[config.mk]
export PLATFORM = ihp-sg13g2
export DESIGN_NAME = pipeline_hazard_ctrl
export DESIGN_NICKNAME = d
export VERILOG_FILES = /design/src/rtl/pipeline_hazard_ctrl_pkg.sv /design/src/rtl/pipeline_hazard_ctrl_hazard_detect.sv /design/src/rtl/pipeline_hazard_ctrl.sv
export SDC_FILE = /design/constraint.sdc
export NUM_CORES = 1
export LEC_CHECK = 0
export BUFFER_PORTS_ARGS = -buffer_cell sg13g2_buf_2
export CORE_ASPECT_RATIO = 0.5
export CORE_UTILIZATION = 56
export CTS_CLUSTER_SIZE = 8
export DETAILED_ROUTE_END_ITERATION = 10
export GPL_ROUTABILITY_DRIVEN = 0
export GPL_TIMING_DRIVEN = 0
export HOLD_SLACK_MARGIN = 0.02
export MAX_ROUTING_LAYER = Metal4
export PLACE_DENSITY = 0.88
export SLEW_MARGIN = 20
export SYNTH_ARGS = -nofsm -noshare
export SYNTH_HDL_FRONTEND = slang
export SYNTH_SLANG_ARGS = --single-unit
[constraint.sdc]
create_clock -name clk -period 3.2 [get_ports clk]
set_input_delay 0.64 -clock clk [delete_from_list [all_inputs] [get_ports clk]]
set_output_delay 0.64 -clock clk [all_outputs]
set_load 0.02 [all_outputs]
[src/rtl/pipeline_hazard_ctrl_pkg.sv]
// Shared types and constants for the pipeline stall/flush sequencer.
package pipeline_hazard_ctrl_pkg;

    localparam int unsigned REG_ADDR_W = 5;
    localparam logic [REG_ADDR_W-1:0] REG_ZERO = 5'd0;

    typedef enum logic [1:0] {
        RUN     = 2'd0,
        MC_WAIT = 2'd1,
        KILL    = 2'd2
    } ctrl_state_e;

    typedef struct packed {
        logic en;
        logic flush;
    } stage_ctrl_t;

    localparam stage_ctrl_t STAGE_GO     = '{en: 1'b1, flush: 1'b0};
    localparam stage_ctrl_t STAGE_HOLD   = '{en: 1'b0, flush: 1'b0};
    // A bubble always carries en=1 so the consuming register actually loads it.
    localparam stage_ctrl_t STAGE_BUBBLE = '{en: 1'b1, flush: 1'b1};
    localparam stage_ctrl_t STAGE_OFF    = '{en: 1'b0, flush: 1'b0};

endpackage

[src/rtl/pipeline_hazard_ctrl_hazard_detect.sv]
// Combinational load-use and data-memory-wait hazard terms.
module pipeline_hazard_ctrl_hazard_detect
    import pipeline_hazard_ctrl_pkg::*;
(
    input  logic [REG_ADDR_W-1:0] id_rs1,
    input  logic [REG_ADDR_W-1:0] id_rs2,
    input  logic                  id_uses_rs1,
    input  logic                  id_uses_rs2,
    input  logic [REG_ADDR_W-1:0] ex_rd,
    input  logic                  ex_mem_read,
    input  logic                  mem_req,
    input  logic                  dmem_ready,
    output logic                  load_use,
    output logic                  mem_stall
);

    logic rs1_hit;
    logic rs2_hit;

    assign rs1_hit = id_uses_rs1 && (id_rs1 == ex_rd);
    assign rs2_hit = id_uses_rs2 && (id_rs2 == ex_rd);

    // x0 never carries a dependency
    assign load_use  = ex_mem_read && (ex_rd != REG_ZERO) && (rs1_hit || rs2_hit);
    assign mem_stall = mem_req && !dmem_ready;

endmodule

[src/rtl/pipeline_hazard_ctrl.sv]
// Stall/flush sequencer for the 5-stage pipeline with a saturating
// front-end stall counter.
module pipeline_hazard_ctrl
    import pipeline_hazard_ctrl_pkg::*;
#(
    parameter int unsigned XLEN  = 32,
    parameter int unsigned CNT_W = 32
) (
    input  logic                  clk,
    input  logic                  reset,
    input  logic [REG_ADDR_W-1:0] id_rs1,
    input  logic [REG_ADDR_W-1:0] id_rs2,
    input  logic                  id_uses_rs1,
    input  logic                  id_uses_rs2,
    input  logic [REG_ADDR_W-1:0] ex_rd,
    input  logic                  ex_mem_read,
    input  logic                  ex_redirect,
    input  logic [XLEN-1:0]       ex_redirect_target,
    input  logic                  ex_mc_start,
    input  logic                  mc_done,
    input  logic                  imem_ready,
    input  logic                  mem_req,
    input  logic                  dmem_ready,
    output logic                  pc_en,
    output logic                  pc_redirect,
    output logic [XLEN-1:0]       pc_redirect_target,
    output logic                  if_id_en,
    output logic                  if_id_flush,
    output logic                  id_ex_en,
    output logic                  id_ex_flush,
    output logic                  ex_mem_en,
    output logic                  ex_mem_flush,
    output logic                  mem_wb_en,
    output logic                  mem_wb_flush,
    output logic [CNT_W-1:0]      stall_count
);

    ctrl_state_e     state_q;
    ctrl_state_e     state_d;
    logic [XLEN-1:0] target_q;
    logic [XLEN-1:0] target_d;
    logic [CNT_W-1:0] count_q;

    logic            load_use;
    logic            mem_stall;

    logic            pc_en_c;
    logic            pc_redirect_c;
    logic [XLEN-1:0] target_c;
    stage_ctrl_t     if_id_c;
    stage_ctrl_t     id_ex_c;
    stage_ctrl_t     ex_mem_c;
    stage_ctrl_t     mem_wb_c;

    pipeline_hazard_ctrl_hazard_detect u_hazard_detect (
        .id_rs1      (id_rs1),
        .id_rs2      (id_rs2),
        .id_uses_rs1 (id_uses_rs1),
        .id_uses_rs2 (id_uses_rs2),
        .ex_rd       (ex_rd),
        .ex_mem_read (ex_mem_read),
        .mem_req     (mem_req),
        .dmem_ready  (dmem_ready),
        .load_use    (load_use),
        .mem_stall   (mem_stall)
    );

    // State and latched redirect target
    always_ff @(posedge clk or posedge reset) begin
        if (reset) begin
            state_q  <= RUN;
            target_q <= '0;
        end else begin
            state_q  <= state_d;
            target_q <= target_d;
        end
    end

    // Next-state and control decode
    always_comb begin
        state_d       = state_q;
        target_d      = target_q;
        pc_en_c       = 1'b1;
        pc_redirect_c = 1'b0;
        target_c      = '0;
        if_id_c       = STAGE_GO;
        id_ex_c       = STAGE_GO;
        ex_mem_c      = STAGE_GO;
        mem_wb_c      = STAGE_GO;

        unique case (state_q)
            RUN: begin
                if (mem_stall) begin
                    pc_en_c  = 1'b0;
                    if_id_c  = STAGE_HOLD;
                    id_ex_c  = STAGE_HOLD;
                    ex_mem_c = STAGE_HOLD;
                    mem_wb_c = STAGE_BUBBLE;
                end else if (ex_mc_start) begin
                    pc_en_c  = 1'b0;
                    if_id_c  = STAGE_HOLD;
                    id_ex_c  = STAGE_HOLD;
                    ex_mem_c = STAGE_BUBBLE;
                    state_d  = MC_WAIT;
                end else if (ex_redirect) begin
                    // Redirect wins over load-use: the ID instruction dies here
                    target_c = ex_redirect_target;
                    if_id_c  = STAGE_BUBBLE;
                    id_ex_c  = STAGE_BUBBLE;
                    if (imem_ready) begin
                        pc_redirect_c = 1'b1;
                    end else begin
                        pc_en_c  = 1'b0;
                        target_d = ex_redirect_target;
                        state_d  = KILL;
                    end
                end else if (load_use) begin
                    pc_en_c = 1'b0;
                    if_id_c = STAGE_HOLD;
                    id_ex_c = STAGE_BUBBLE;
                end else if (!imem_ready) begin
                    pc_en_c = 1'b0;
                    if_id_c = STAGE_BUBBLE;
                end
            end

            MC_WAIT: begin
                pc_en_c = 1'b0;
                if_id_c = STAGE_HOLD;
                id_ex_c = STAGE_HOLD;
                if (mem_stall) begin
                    ex_mem_c = STAGE_HOLD;
                    mem_wb_c = STAGE_BUBBLE;
                end else if (mc_done) begin
                    ex_mem_c = STAGE_GO;
                    state_d  = RUN;
                end else begin
                    ex_mem_c = STAGE_BUBBLE;
                end
            end

            KILL: begin
                // The fetch in flight belongs to the wrong path; drop it until imem answers
                pc_en_c  = 1'b0;
                if_id_c  = STAGE_BUBBLE;
                target_c = target_q;
                if (mem_stall) begin
                    id_ex_c  = STAGE_HOLD;
                    ex_mem_c = STAGE_HOLD;
                    mem_wb_c = STAGE_BUBBLE;
                end else begin
                    if (ex_redirect) begin
                        target_d = ex_redirect_target;
                        target_c = ex_redirect_target;
                        id_ex_c  = STAGE_BUBBLE;
                    end
                    if (imem_ready) begin
                        pc_en_c       = 1'b1;
                        pc_redirect_c = 1'b1;
                        state_d       = RUN;
                    end
                end
            end

            default: begin
                state_d  = RUN;
                target_d = '0;
            end
        endcase
    end

    assign pc_en              = !reset && pc_en_c;
    assign pc_redirect        = !reset && pc_redirect_c;
    assign pc_redirect_target = reset ? '0 : target_c;
    assign if_id_en           = !reset && if_id_c.en;
    assign if_id_flush        = !reset && if_id_c.flush;
    assign id_ex_en           = !reset && id_ex_c.en;
    assign id_ex_flush        = !reset && id_ex_c.flush;
    assign ex_mem_en          = !reset && ex_mem_c.en;
    assign ex_mem_flush       = !reset && ex_mem_c.flush;
    assign mem_wb_en          = !reset && mem_wb_c.en;
    assign mem_wb_flush       = !reset && mem_wb_c.flush;

    // Saturating count of cycles where the PC did not advance
    always_ff @(posedge clk or posedge reset) begin
        if (reset) begin
            count_q <= '0;
        end else if (!pc_en_c && (count_q != {CNT_W{1'b1}})) begin
            count_q <= count_q + CNT_W'(1);
        end
    end

    assign stall_count = count_q;

endmodule

# ---- Word level (Yosys, flattened, before mapping)
# Cells that the tools add are included.
dict set report op_classes {
  n_mux 53
  reduce_logical 25
  eq_ne 15
  order_cmp 0
  n_addsub 1
  n_mul 0
  bitwise_logic 1
  div_mod_pow 0
  shift 0
}
# cell count
set ops {}
lappend ops {{two-way mux 32 bit} 10}
lappend ops {{case mux 32 bit (3 select lines)} 1}
lappend ops {{case mux 32 bit (2 select lines)} 1}
lappend ops {{two-way mux 2 bit} 18}
lappend ops {{adder 32 x 1 -> 32 bit (second input constant)} 1}
lappend ops {{inequality test 32 bit (second input constant)} 1}
lappend ops {{case mux 2 bit (3 select lines)} 4}
lappend ops {{two-way mux 1 bit} 17}
lappend ops {{inequality test 2 bit (second input constant)} 8}
lappend ops {{logical AND 1 bit} 15}
lappend ops {{== test 5 bit} 2}
lappend ops {{AND reduction 7 bit} 1}
lappend ops {{inequality test 3 bit (second input constant)} 2}
lappend ops {{AND reduction 5 bit} 1}
lappend ops {{nonzero test 5 bit} 1}
lappend ops {{zero test 1 bit} 3}
lappend ops {{case mux 1 bit (3 select lines)} 1}
lappend ops {{OR reduction 3 bit} 1}
lappend ops {{== test 2 x 1 -> 1 bit (second input constant)} 1}
lappend ops {{== test 2 bit (second input constant)} 1}
lappend ops {{zero test 2 bit} 1}
lappend ops {{case mux 1 bit (2 select lines)} 1}
lappend ops {{logical AND 1 bit (second input constant)} 1}
lappend ops {{logical OR 1 bit} 1}
lappend ops {{NOT 1 bit} 1}
dict set report totals {
  n_memories 0
  ram_bits 0
  word_cells 98
  latchBits 0
  register_bits 66
  input_bits 58
  output_inout_bits 74
  romBits 0
}

# ---- Logic depth before layout (Yosys ltp)
# Gate-level depths: netlist (run 1).
dict set report logic_depth {
  word_depth 11
  ltp_mapped 9
  mapped_depth_nobuf 6
}

# ---- Cells and area by module
# A second synthesis (run 1) with hierarchy kept.
dict set report hier_totals {
  hier_cells 392
  area_unflattened_um2 6424.2
}
# module seq_area_each_um2 area_each_um2 cells_per_inst instances
set modules_own_cells {}
lappend modules_own_cells {pipeline_hazard_ctrl 3233.3 6175.6 374 1}
lappend modules_own_cells {pipeline_hazard_ctrl_hazard_detect 0.0 248.6 18 1}

# ---- Worst setup path before layout (run 1)
# OpenSTA, ideal clock, no wires.
dict set report synth_timing {
  path_kind {input -> output}
  start {input port reset}
  end {output port if_id_en}
  path_stages 2
  n_path_buf 0
  slack_ps 575
  arrival_time_ps 1985
  required_time_ps 2560
  path_cell_list {inv_1 -> and2_1}
}
dict set report synth_between {
  elab_chain_cells 2
}
# element line_no
set synth_rtl {}
lappend synth_rtl {{start, declared} pipeline_hazard_ctrl.sv:10} ;# input logic reset,
lappend synth_rtl {{zero test 1 bit (no source line)} --}
lappend synth_rtl {{logical AND 1 bit} pipeline_hazard_ctrl.sv:175} ;# assign if_id_en = !reset && if_id_c.en;
lappend synth_rtl {{end, declared} pipeline_hazard_ctrl.sv:27} ;# output logic if_id_en,
# Every way passes these cells.

# ---- Final worst setup path (run 1)
dict set report layout_timing {
  start {input port dmem_ready}
  end {output port pc_redirect_target[6]}
}
dict set report layout_between {
  elab_chain_cells 5
  elab_cells_between_ends 6
  cone_classes {4 x mux; 2 x reduce/logical}
}
# element line_no
set layout_rtl {}
lappend layout_rtl {{start, declared} pipeline_hazard_ctrl.sv:23} ;# input logic dmem_ready,
lappend layout_rtl {{zero test 1 bit (*)} pipeline_hazard_ctrl_hazard_detect.sv:25} ;# assign mem_stall = mem_req && !dmem_ready;
lappend layout_rtl {{logical AND 1 bit (*)} pipeline_hazard_ctrl_hazard_detect.sv:25}
lappend layout_rtl {{two-way mux 32 bit (on tied branches)} --}
lappend layout_rtl {{case mux 32 bit (2 select lines) (*)} pipeline_hazard_ctrl.sv:91} ;# unique case (state_q)
lappend layout_rtl {{two-way mux 32 bit (*)} pipeline_hazard_ctrl.sv:174} ;# assign pc_redirect_target = reset ? '0 : target_c;
lappend layout_rtl {{end, declared} pipeline_hazard_ctrl.sv:26} ;# output logic [XLEN-1:0] pc_redirect_target,
# Every way passes the cells marked *; elsewhere a longest branch is shown, timed or not.

==> results of run 1 <==
through the flow:
stage	setup slack (ns)	area, sq um	total power (W)	util [%]	hold WS (ns)
after floorplan	0.575	6590	0.00178	-	0.275
after global placement	0.120	7770	0.00194	70.7	0.280
after detailed placement	0.404	8060	0.00198	73.3	0.283
after CTS	0.387	8890	0.00306	80.8	0.291
after global routing	0.240	8890	0.00317	80.8	0.305
final	0.346	8890	0.00306	80.8	0.289
cells by family after synthesis:
family | Yosys count | synth area share (%)
xor gates and xnor gates | 38 | 8.37
and+or+nand+nor | 157 | 20.9
DFF | 66 | 49.1
muxes | 1 | 0.275
AOI/OAI and AO/OA | 104 | 16.1
buffers and inverters | 50 | 5.23
routing by layer:
metal | GRT usage (%) | part of all wire (%) | vias up
Metal1 | - | - | 1930
Metal2 | 30.8 | 57 | 1755
Metal3 | 14.0 | 39 | 153
Metal4 | 0.418 | 4.4 | 0
Metal5 | - | 0 | -
worst reg2reg max path: stages, from the launching register on:
cell	delay (ns)
dfrbpq_1	0.23
nand4_1	0.29
or4_1	0.31
nor3_1	0.19
nand2_1	0.17
buf_2	0.14
buf_1	0.16
nand4_1	0.10
xnor2_1	0.10
cell type report:
class                      instances  area, sq um  area share [%]
buffer                            32          247            2.78
clock inverter                    14         76.2           0.857
multi-input combinational        300         3010            33.9
clock buffer                      17          749            8.43
inverter                          18         98.0            1.10
timing repair buffer             170         1470            16.5
sequential                        66         3230            36.4
synth_stat cells (all sizes together) (3+ instances only):
| master | instances | area, sq um |
|---|---|---|
| nor2 | 46 | 341 |
| a22oi | 67 | 727 |
| xnor2 | 30 | 435 |
| nor4 | 5 | 54.4 |
| or4 | 3 | 43.5 |
| buf | 32 | 247 |
| xor2 | 8 | 116 |
| and3 | 4 | 50.8 |
| nor3 | 7 | 63.5 |
| nand2 | 31 | 225 |
| a21oi | 10 | 90.7 |
| o21ai | 27 | 245 |
| inv | 18 | 98.0 |
| dfrbpq | 66 | 3230 |
| nand3 | 17 | 154 |
| nand4 | 20 | 218 |
| nand2b | 4 | 36.3 |
| nor2b | 5 | 45.4 |
| and2 | 12 | 109 |
sequential cells by signal, summed over array words and instances (netlist names):
name         count
state_q          2
target_q        32
stall_count     32
final timing paths:
path / start / to / slack (ns) / cells past startpoint
worst max-delay path: dmem_ready / pc_redirect_target[6] / 0.35 / 11
worst min-delay path: stall_count[27]$_DFFE_PP0P_ / stall_count[27]$_DFFE_PP0P_ / 0.29 / 1
worst max register to register: stall_count[4]$_DFFE_PP0P_ / stall_count[18]$_DFFE_PP0P_ / 1.38 / 8
worst min register to register: stall_count[27]$_DFFE_PP0P_ / stall_count[27]$_DFFE_PP0P_ / 0.29 / 1
max in group asynchronous: reset / target_q[0]$_DFFE_PP0P_ / 1.73 / 6
min in group asynchronous: reset / target_q[29]$_DFFE_PP0P_ / 0.73 / 3
power breakdown:
group / total [W] / switching (W) / internal [W]
registers: 0.00153 / 0.000111 / 0.00142
logic: 0.000458 / 0.000274 / 0.000184
clock network: 0.00107 / 0.000313 / 0.000759
total: 0.00306 / 0.000698 / 0.00236
==> impl_results.md, run 1 <==
- Seq cells post-synth: 66
- Iter 0 DRT Violations: 271
- Metal4 routed wirelength: 745 um
- Worst path required time: 2.56 ns
- Hold-fix buffers, CTS: 0
- Syn_nets: 474
- Fin nets: 663
- Row cnt: 19
- Mapped Cells: 416
- DR DRC count: 0
- CTS H-tree lvls: 4
- WL/cell: 27.6 um
- Status: complete, but fails checks
- Worst VDD drop: 8.33 mV
- Initial antenna violation count: 0
- Clk pin slew, worst setup/hold paths: 0.03 ns
- Yosys synthesis warning count: 1
- Crit path buf inv count: 6
- Max-slew violations: 0
- Vias per cell: 6.22
- Violated checks: max-fanout violations
- Worst setup SP type: input pin
- Synth Flop Type: dfrbpq_1
- Gr usage total: 15.0%
- Worst hold path class: reg2reg
- Metal3 wire len: 6570 um
- Vias in the first global route: 3782
- First-pass GRT wire length: 25900 um
- Antenna-violating nets left: 0
- RSZ-0062 raised after global routing: no
- Avg Cell Area, Syn: 15.8 sq um
- DR pass1 iterations: 5
- Slew headroom: 81.9%
- Most frequent cells in the layout: buf_2 (134), a22oi_1 (67), buf_1 (67)
- Crit Path Max Fanout: 8
- Post-layout minimum cycle time: 2.85 ns
- Final HPWL DP: 12900 um
- CP most frequent cell: buf_1
- Clock Skew: 0.00508 ns
- Worst Setup End Kind: primary output
- Worst-case clock buffer depth: 2
- Post-synthesis cell area: 0.00659 sq mm
- Fin. Hold Viols: 0
- Period utilisation layout: 89.2%
- Family with the most delay on the worst path: buffers and inverters
- Sink Count: 66
- Die height: 112 um
- Clock insertion delay at the later pin of the skew report: 0.29 ns
- Final cell count without fillers: 617
- WL Metal2: 9730 um
- Die width: 188 um
- Post-CTS Setup Bufs: 0
- TNS Setup: 0 ns
- Sequential-to-total area share from yosys stat: 49.1%
- Initial Util: 59.9%
- Total Wirelength: 17100 um
- Via count: 3838
- CP Class: in2out
- Slowest Stage Delay on Critical Path: 0.34 ns
- Die area: 0.0211 sq mm
- Share of layout cells above drive strength 1: 25.1%
- Syn-to-layout area delta: 34.8%
- Fill count: 452
- Worst EP arrival: 2.21 ns
- Most common cell after layout, fill and taps aside: buf_2
- Max-fanout violation count: 1
- Worst-Margin Slew: 0.454 ns
- Static Leak: 199 nW
- N_taps: 0
- Max-Cap Viols: 0
- Synth cell types: 26
- CTS tree: done
- Setup-failing EPs final: 0
- PostCTS Resize Cnt: 0
- PwrDens: 344 mW/mm^2
- Dpl cells: 586
- I/O Pins: 132
- Grt total ovfl: 0
- CP max stage cell: nor3_1
- Fmax: 0.350 GHz
- Buffers on Ports: 130
- Pin count of the biggest net entering global routing: 17
- Inserted Clock Buffers: 17
- Antenna Diode Count: 0
- CTS Root Cell: buf_8
- Core box area: 0.0110 sq mm
- Cell Chain, Critical Path: buf_2 > nand2b_1 > buf_1 > buf_1 > nand2b_1 > nor3_1 > buf_1 > buf_1 > a22oi_1 > nor2_1 > buf_2
Power figures use the tool's default switching activity.
==> inputs of run 2 (changes only) <==
--- a/config.mk
+++ b/config.mk
@@ -7,14 +7,14 @@
 export LEC_CHECK = 0
 export BUFFER_PORTS_ARGS = -buffer_cell sg13g2_buf_2
 export CORE_ASPECT_RATIO = 0.5
-export CORE_UTILIZATION = 56
+export CORE_UTILIZATION = 35
 export CTS_CLUSTER_SIZE = 8
 export DETAILED_ROUTE_END_ITERATION = 10
 export GPL_ROUTABILITY_DRIVEN = 0
 export GPL_TIMING_DRIVEN = 0
 export HOLD_SLACK_MARGIN = 0.02
 export MAX_ROUTING_LAYER = Metal4
-export PLACE_DENSITY = 0.88
+export PLACE_DENSITY = 0.62
 export SLEW_MARGIN = 20
 export SYNTH_ARGS = -nofsm -noshare
 export SYNTH_HDL_FRONTEND = slang
==> impl_results.md, run 2 (synthesized netlist as in run 1, its figures left out) <==
- Worst VDD drop: 4.42 mV (-47%)
- Reg2reg start: stall_count[5]$_DFFE_PP0P_
- TNS Setup: 0 ns (unchanged)
- Worst-case clock buffer depth: 2 (unchanged)
- Share of layout cells above drive strength 1: 25.2% (+0.082 points)
- Hold Crit Start: stall_count[7]$_DFFE_PP0P_
- Crit path buf inv count: 6 (unchanged)
- Total Wirelength: 17200 um (+1.1%)
- Clock Skew: 0.00375 ns (-0.00133 ns)
- Initial Util: 36.1% (-24 points)
- Inserted Clock Buffers: 17 (unchanged)
- Crit Path Max Fanout: 8 (unchanged)
- CTS H-tree lvls: 4 (unchanged)
- Worst-Margin Slew: 0.478 ns (+0.0237 ns)
- Die width: 229 um (+22%)
- WL Metal2: 9980 um (+2.5%)
- Status: complete, but fails checks
- Most common cell after layout, fill and taps aside: buf_2
- Post-CTS Setup Bufs: 0 (unchanged)
- I/O Pins: 132 (unchanged)
- PostCTS Resize Cnt: 0 (unchanged)
- Top Layer Used: Metal4
- PwrDens: 344 mW/mm^2 (about the same)
- Reg-to-reg setup timing slack: 1.51 ns (+0.13 ns)
- Max-Cap Viols: 0 (unchanged)
- Syn-to-layout area delta: 34.6%
- Metal4 routed wirelength: 408 um (-45%)
- DR pass1 iterations: 4 (-1)
- Clk pin slew, worst setup/hold paths: 0.03 ns (about the same)
- Slew headroom: 80.9% (-0.95 points)
- N_taps: 0 (unchanged)
- Pin count of the biggest net entering global routing: 17 (unchanged)
- CP max stage cell: nor3_1
- Fill count: 1106 (+140%)
- Family with the most delay on the worst path: buffers and inverters
- Period utilisation layout: 92.0% (+2.8 points)
- Antenna-violating nets left: 0 (unchanged)
- Final HPWL DP: 13500 um (+4.5%)
- CP most frequent cell: buf_1
- Iter 0 DRT Violations: 236 (-13%)
- Violated checks: max-fanout violations
- Final hold slack: 0.289 ns (-0.0000270 ns)
- Row cnt: 25 (+6)
- Die height: 132 um (+18%)
- Path depth of the worst reg2reg path: 8 (unchanged)
- Worst EP arrival: 2.31 ns (+0.10 ns)
- Core box area: 0.0183 sq mm (+66%)
- R2r endpoint: stall_count[27]$_DFFE_PP0P_
- First-pass GRT wire length: 26400 um (+1.7%)
- CTS tree: done
- Die area: 0.0302 sq mm (+44%)
- Metal3 wire len: 6860 um (+4.3%)
- WL/cell: 28.0 um (+1.5%)
- Gr usage total: 10.5% (-4.5 points)
- Worst path required time: 2.56 ns (about the same)
- Vias per cell: 5.93 (-4.7%)
- RSZ-0062 raised after global routing: no
- Via count: 3644 (-5.1%)
- Initial antenna violation count: 0 (unchanged)
- Hold-fix buffers, CTS: 0 (unchanged)
- Static Leak: 638 nW (+220%)
- Hold endpoint: stall_count[7]$_DFFE_PP0P_
- Antenna Diode Count: 0 (unchanged)
- CTS Root Cell: buf_8
- Buffers on Ports: 130 (unchanged)
- Slowest Stage Delay on Critical Path: 0.41 ns (+0.07 ns)
- Post-layout minimum cycle time: 2.95 ns (+0.0909 ns)
- CP Class: in2out
- Worst hold path class: reg2reg
- Cell Chain, Critical Path: buf_2 > nand2b_1 > buf_1 > buf_1 > nand2b_1 > nor3_1 > buf_1 > buf_1 > a22oi_1 > nor2_1 > buf_2
- DR DRC count: 0 (unchanged)
- Fin nets: 661 (-0.30%)
- Clock insertion delay at the later pin of the skew report: 0.30 ns (about the same)
- Worst setup SP type: input pin
- Hold path cells: 1 (unchanged)
- Fmax: 0.340 GHz (-3.1%)
- Grt total ovfl: 0 (unchanged)
- Vias in the first global route: 3800 (+0.48%)
- Max-fanout violation count: 1 (unchanged)
- Sink Count: 66 (unchanged)
- Most frequent cells in the layout: buf_2 (134), a22oi_1 (67), dfrbpq_1 (66)
- Fin. Hold Viols: 0 (unchanged)
- Worst Setup End Kind: primary output
- Max-slew violations: 0 (unchanged)
- Setup-failing EPs final: 0 (unchanged)
-- run 2: per-layer routing --
metal / up-vias / GRT usage (%)
Metal5: - / -
Metal1: 1923 / -
Metal3: 77 / 11.1
Metal2: 1644 / 19.8
Metal4: 0 / 0.305
-- run 2: cell type report --
cell class                 instances  area, sq um  share of cell area, %
timing repair buffer             168         1460                   16.4
inverter                          18         98.0                   1.10
multi-input combinational        300         3010                   34.0
buffer                            32          247                   2.78
sequential                        66         3230                   36.4
clock buffer                      17          749                   8.45
clock inverter                    14         76.2                  0.859
-- run 2: worst register-to-register path, delay by kind of cell (launching register included) --
family                 cells  stage delay [ns]
flip-flops                 1             0.22
AND/OR/NAND/NOR            5             0.97
buffers and inverters      2             0.27
XOR/XNOR                   1             0.10
-- run 2: per-stage QoR --
stage                     power, W  cells  util [%]  instance area (sq um)  worst slack, ns
final                      0.00305    615      48.5                   8870            0.255
after global routing       0.00318    615      48.5                   8870           0.0272
after floorplan            0.00178    416         -                   6590            0.575
after detailed placement   0.00199    584      44.0                   8050            0.244
after CTS                  0.00307    615      48.5                   8870            0.234
after global placement     0.00195    546      42.5                   7770           0.0223
-- run 2: power by group --
part / internal (W) / switching [W]
sequential: 0.00142 / 0.000104
clock: 0.000760 / 0.000316
combinational: 0.000184 / 0.000270
-- run 2: worst max path at each step --
stage	slack [ns]	from	endpoint	cells past startpoint
2_1_floorplan	0.57	reset	if_id_en	2
3_3_place_gp	0.02	reset	mem_wb_flush	4
3_5_place_dp	0.24	dmem_ready	pc_redirect_target[4]	11
4_1_cts	0.23	dmem_ready	pc_redirect_target[4]	11
5_1_grt	0.03	dmem_ready	pc_redirect_target[7]	11
6_report	0.25	dmem_ready	pc_redirect_target[9]	11
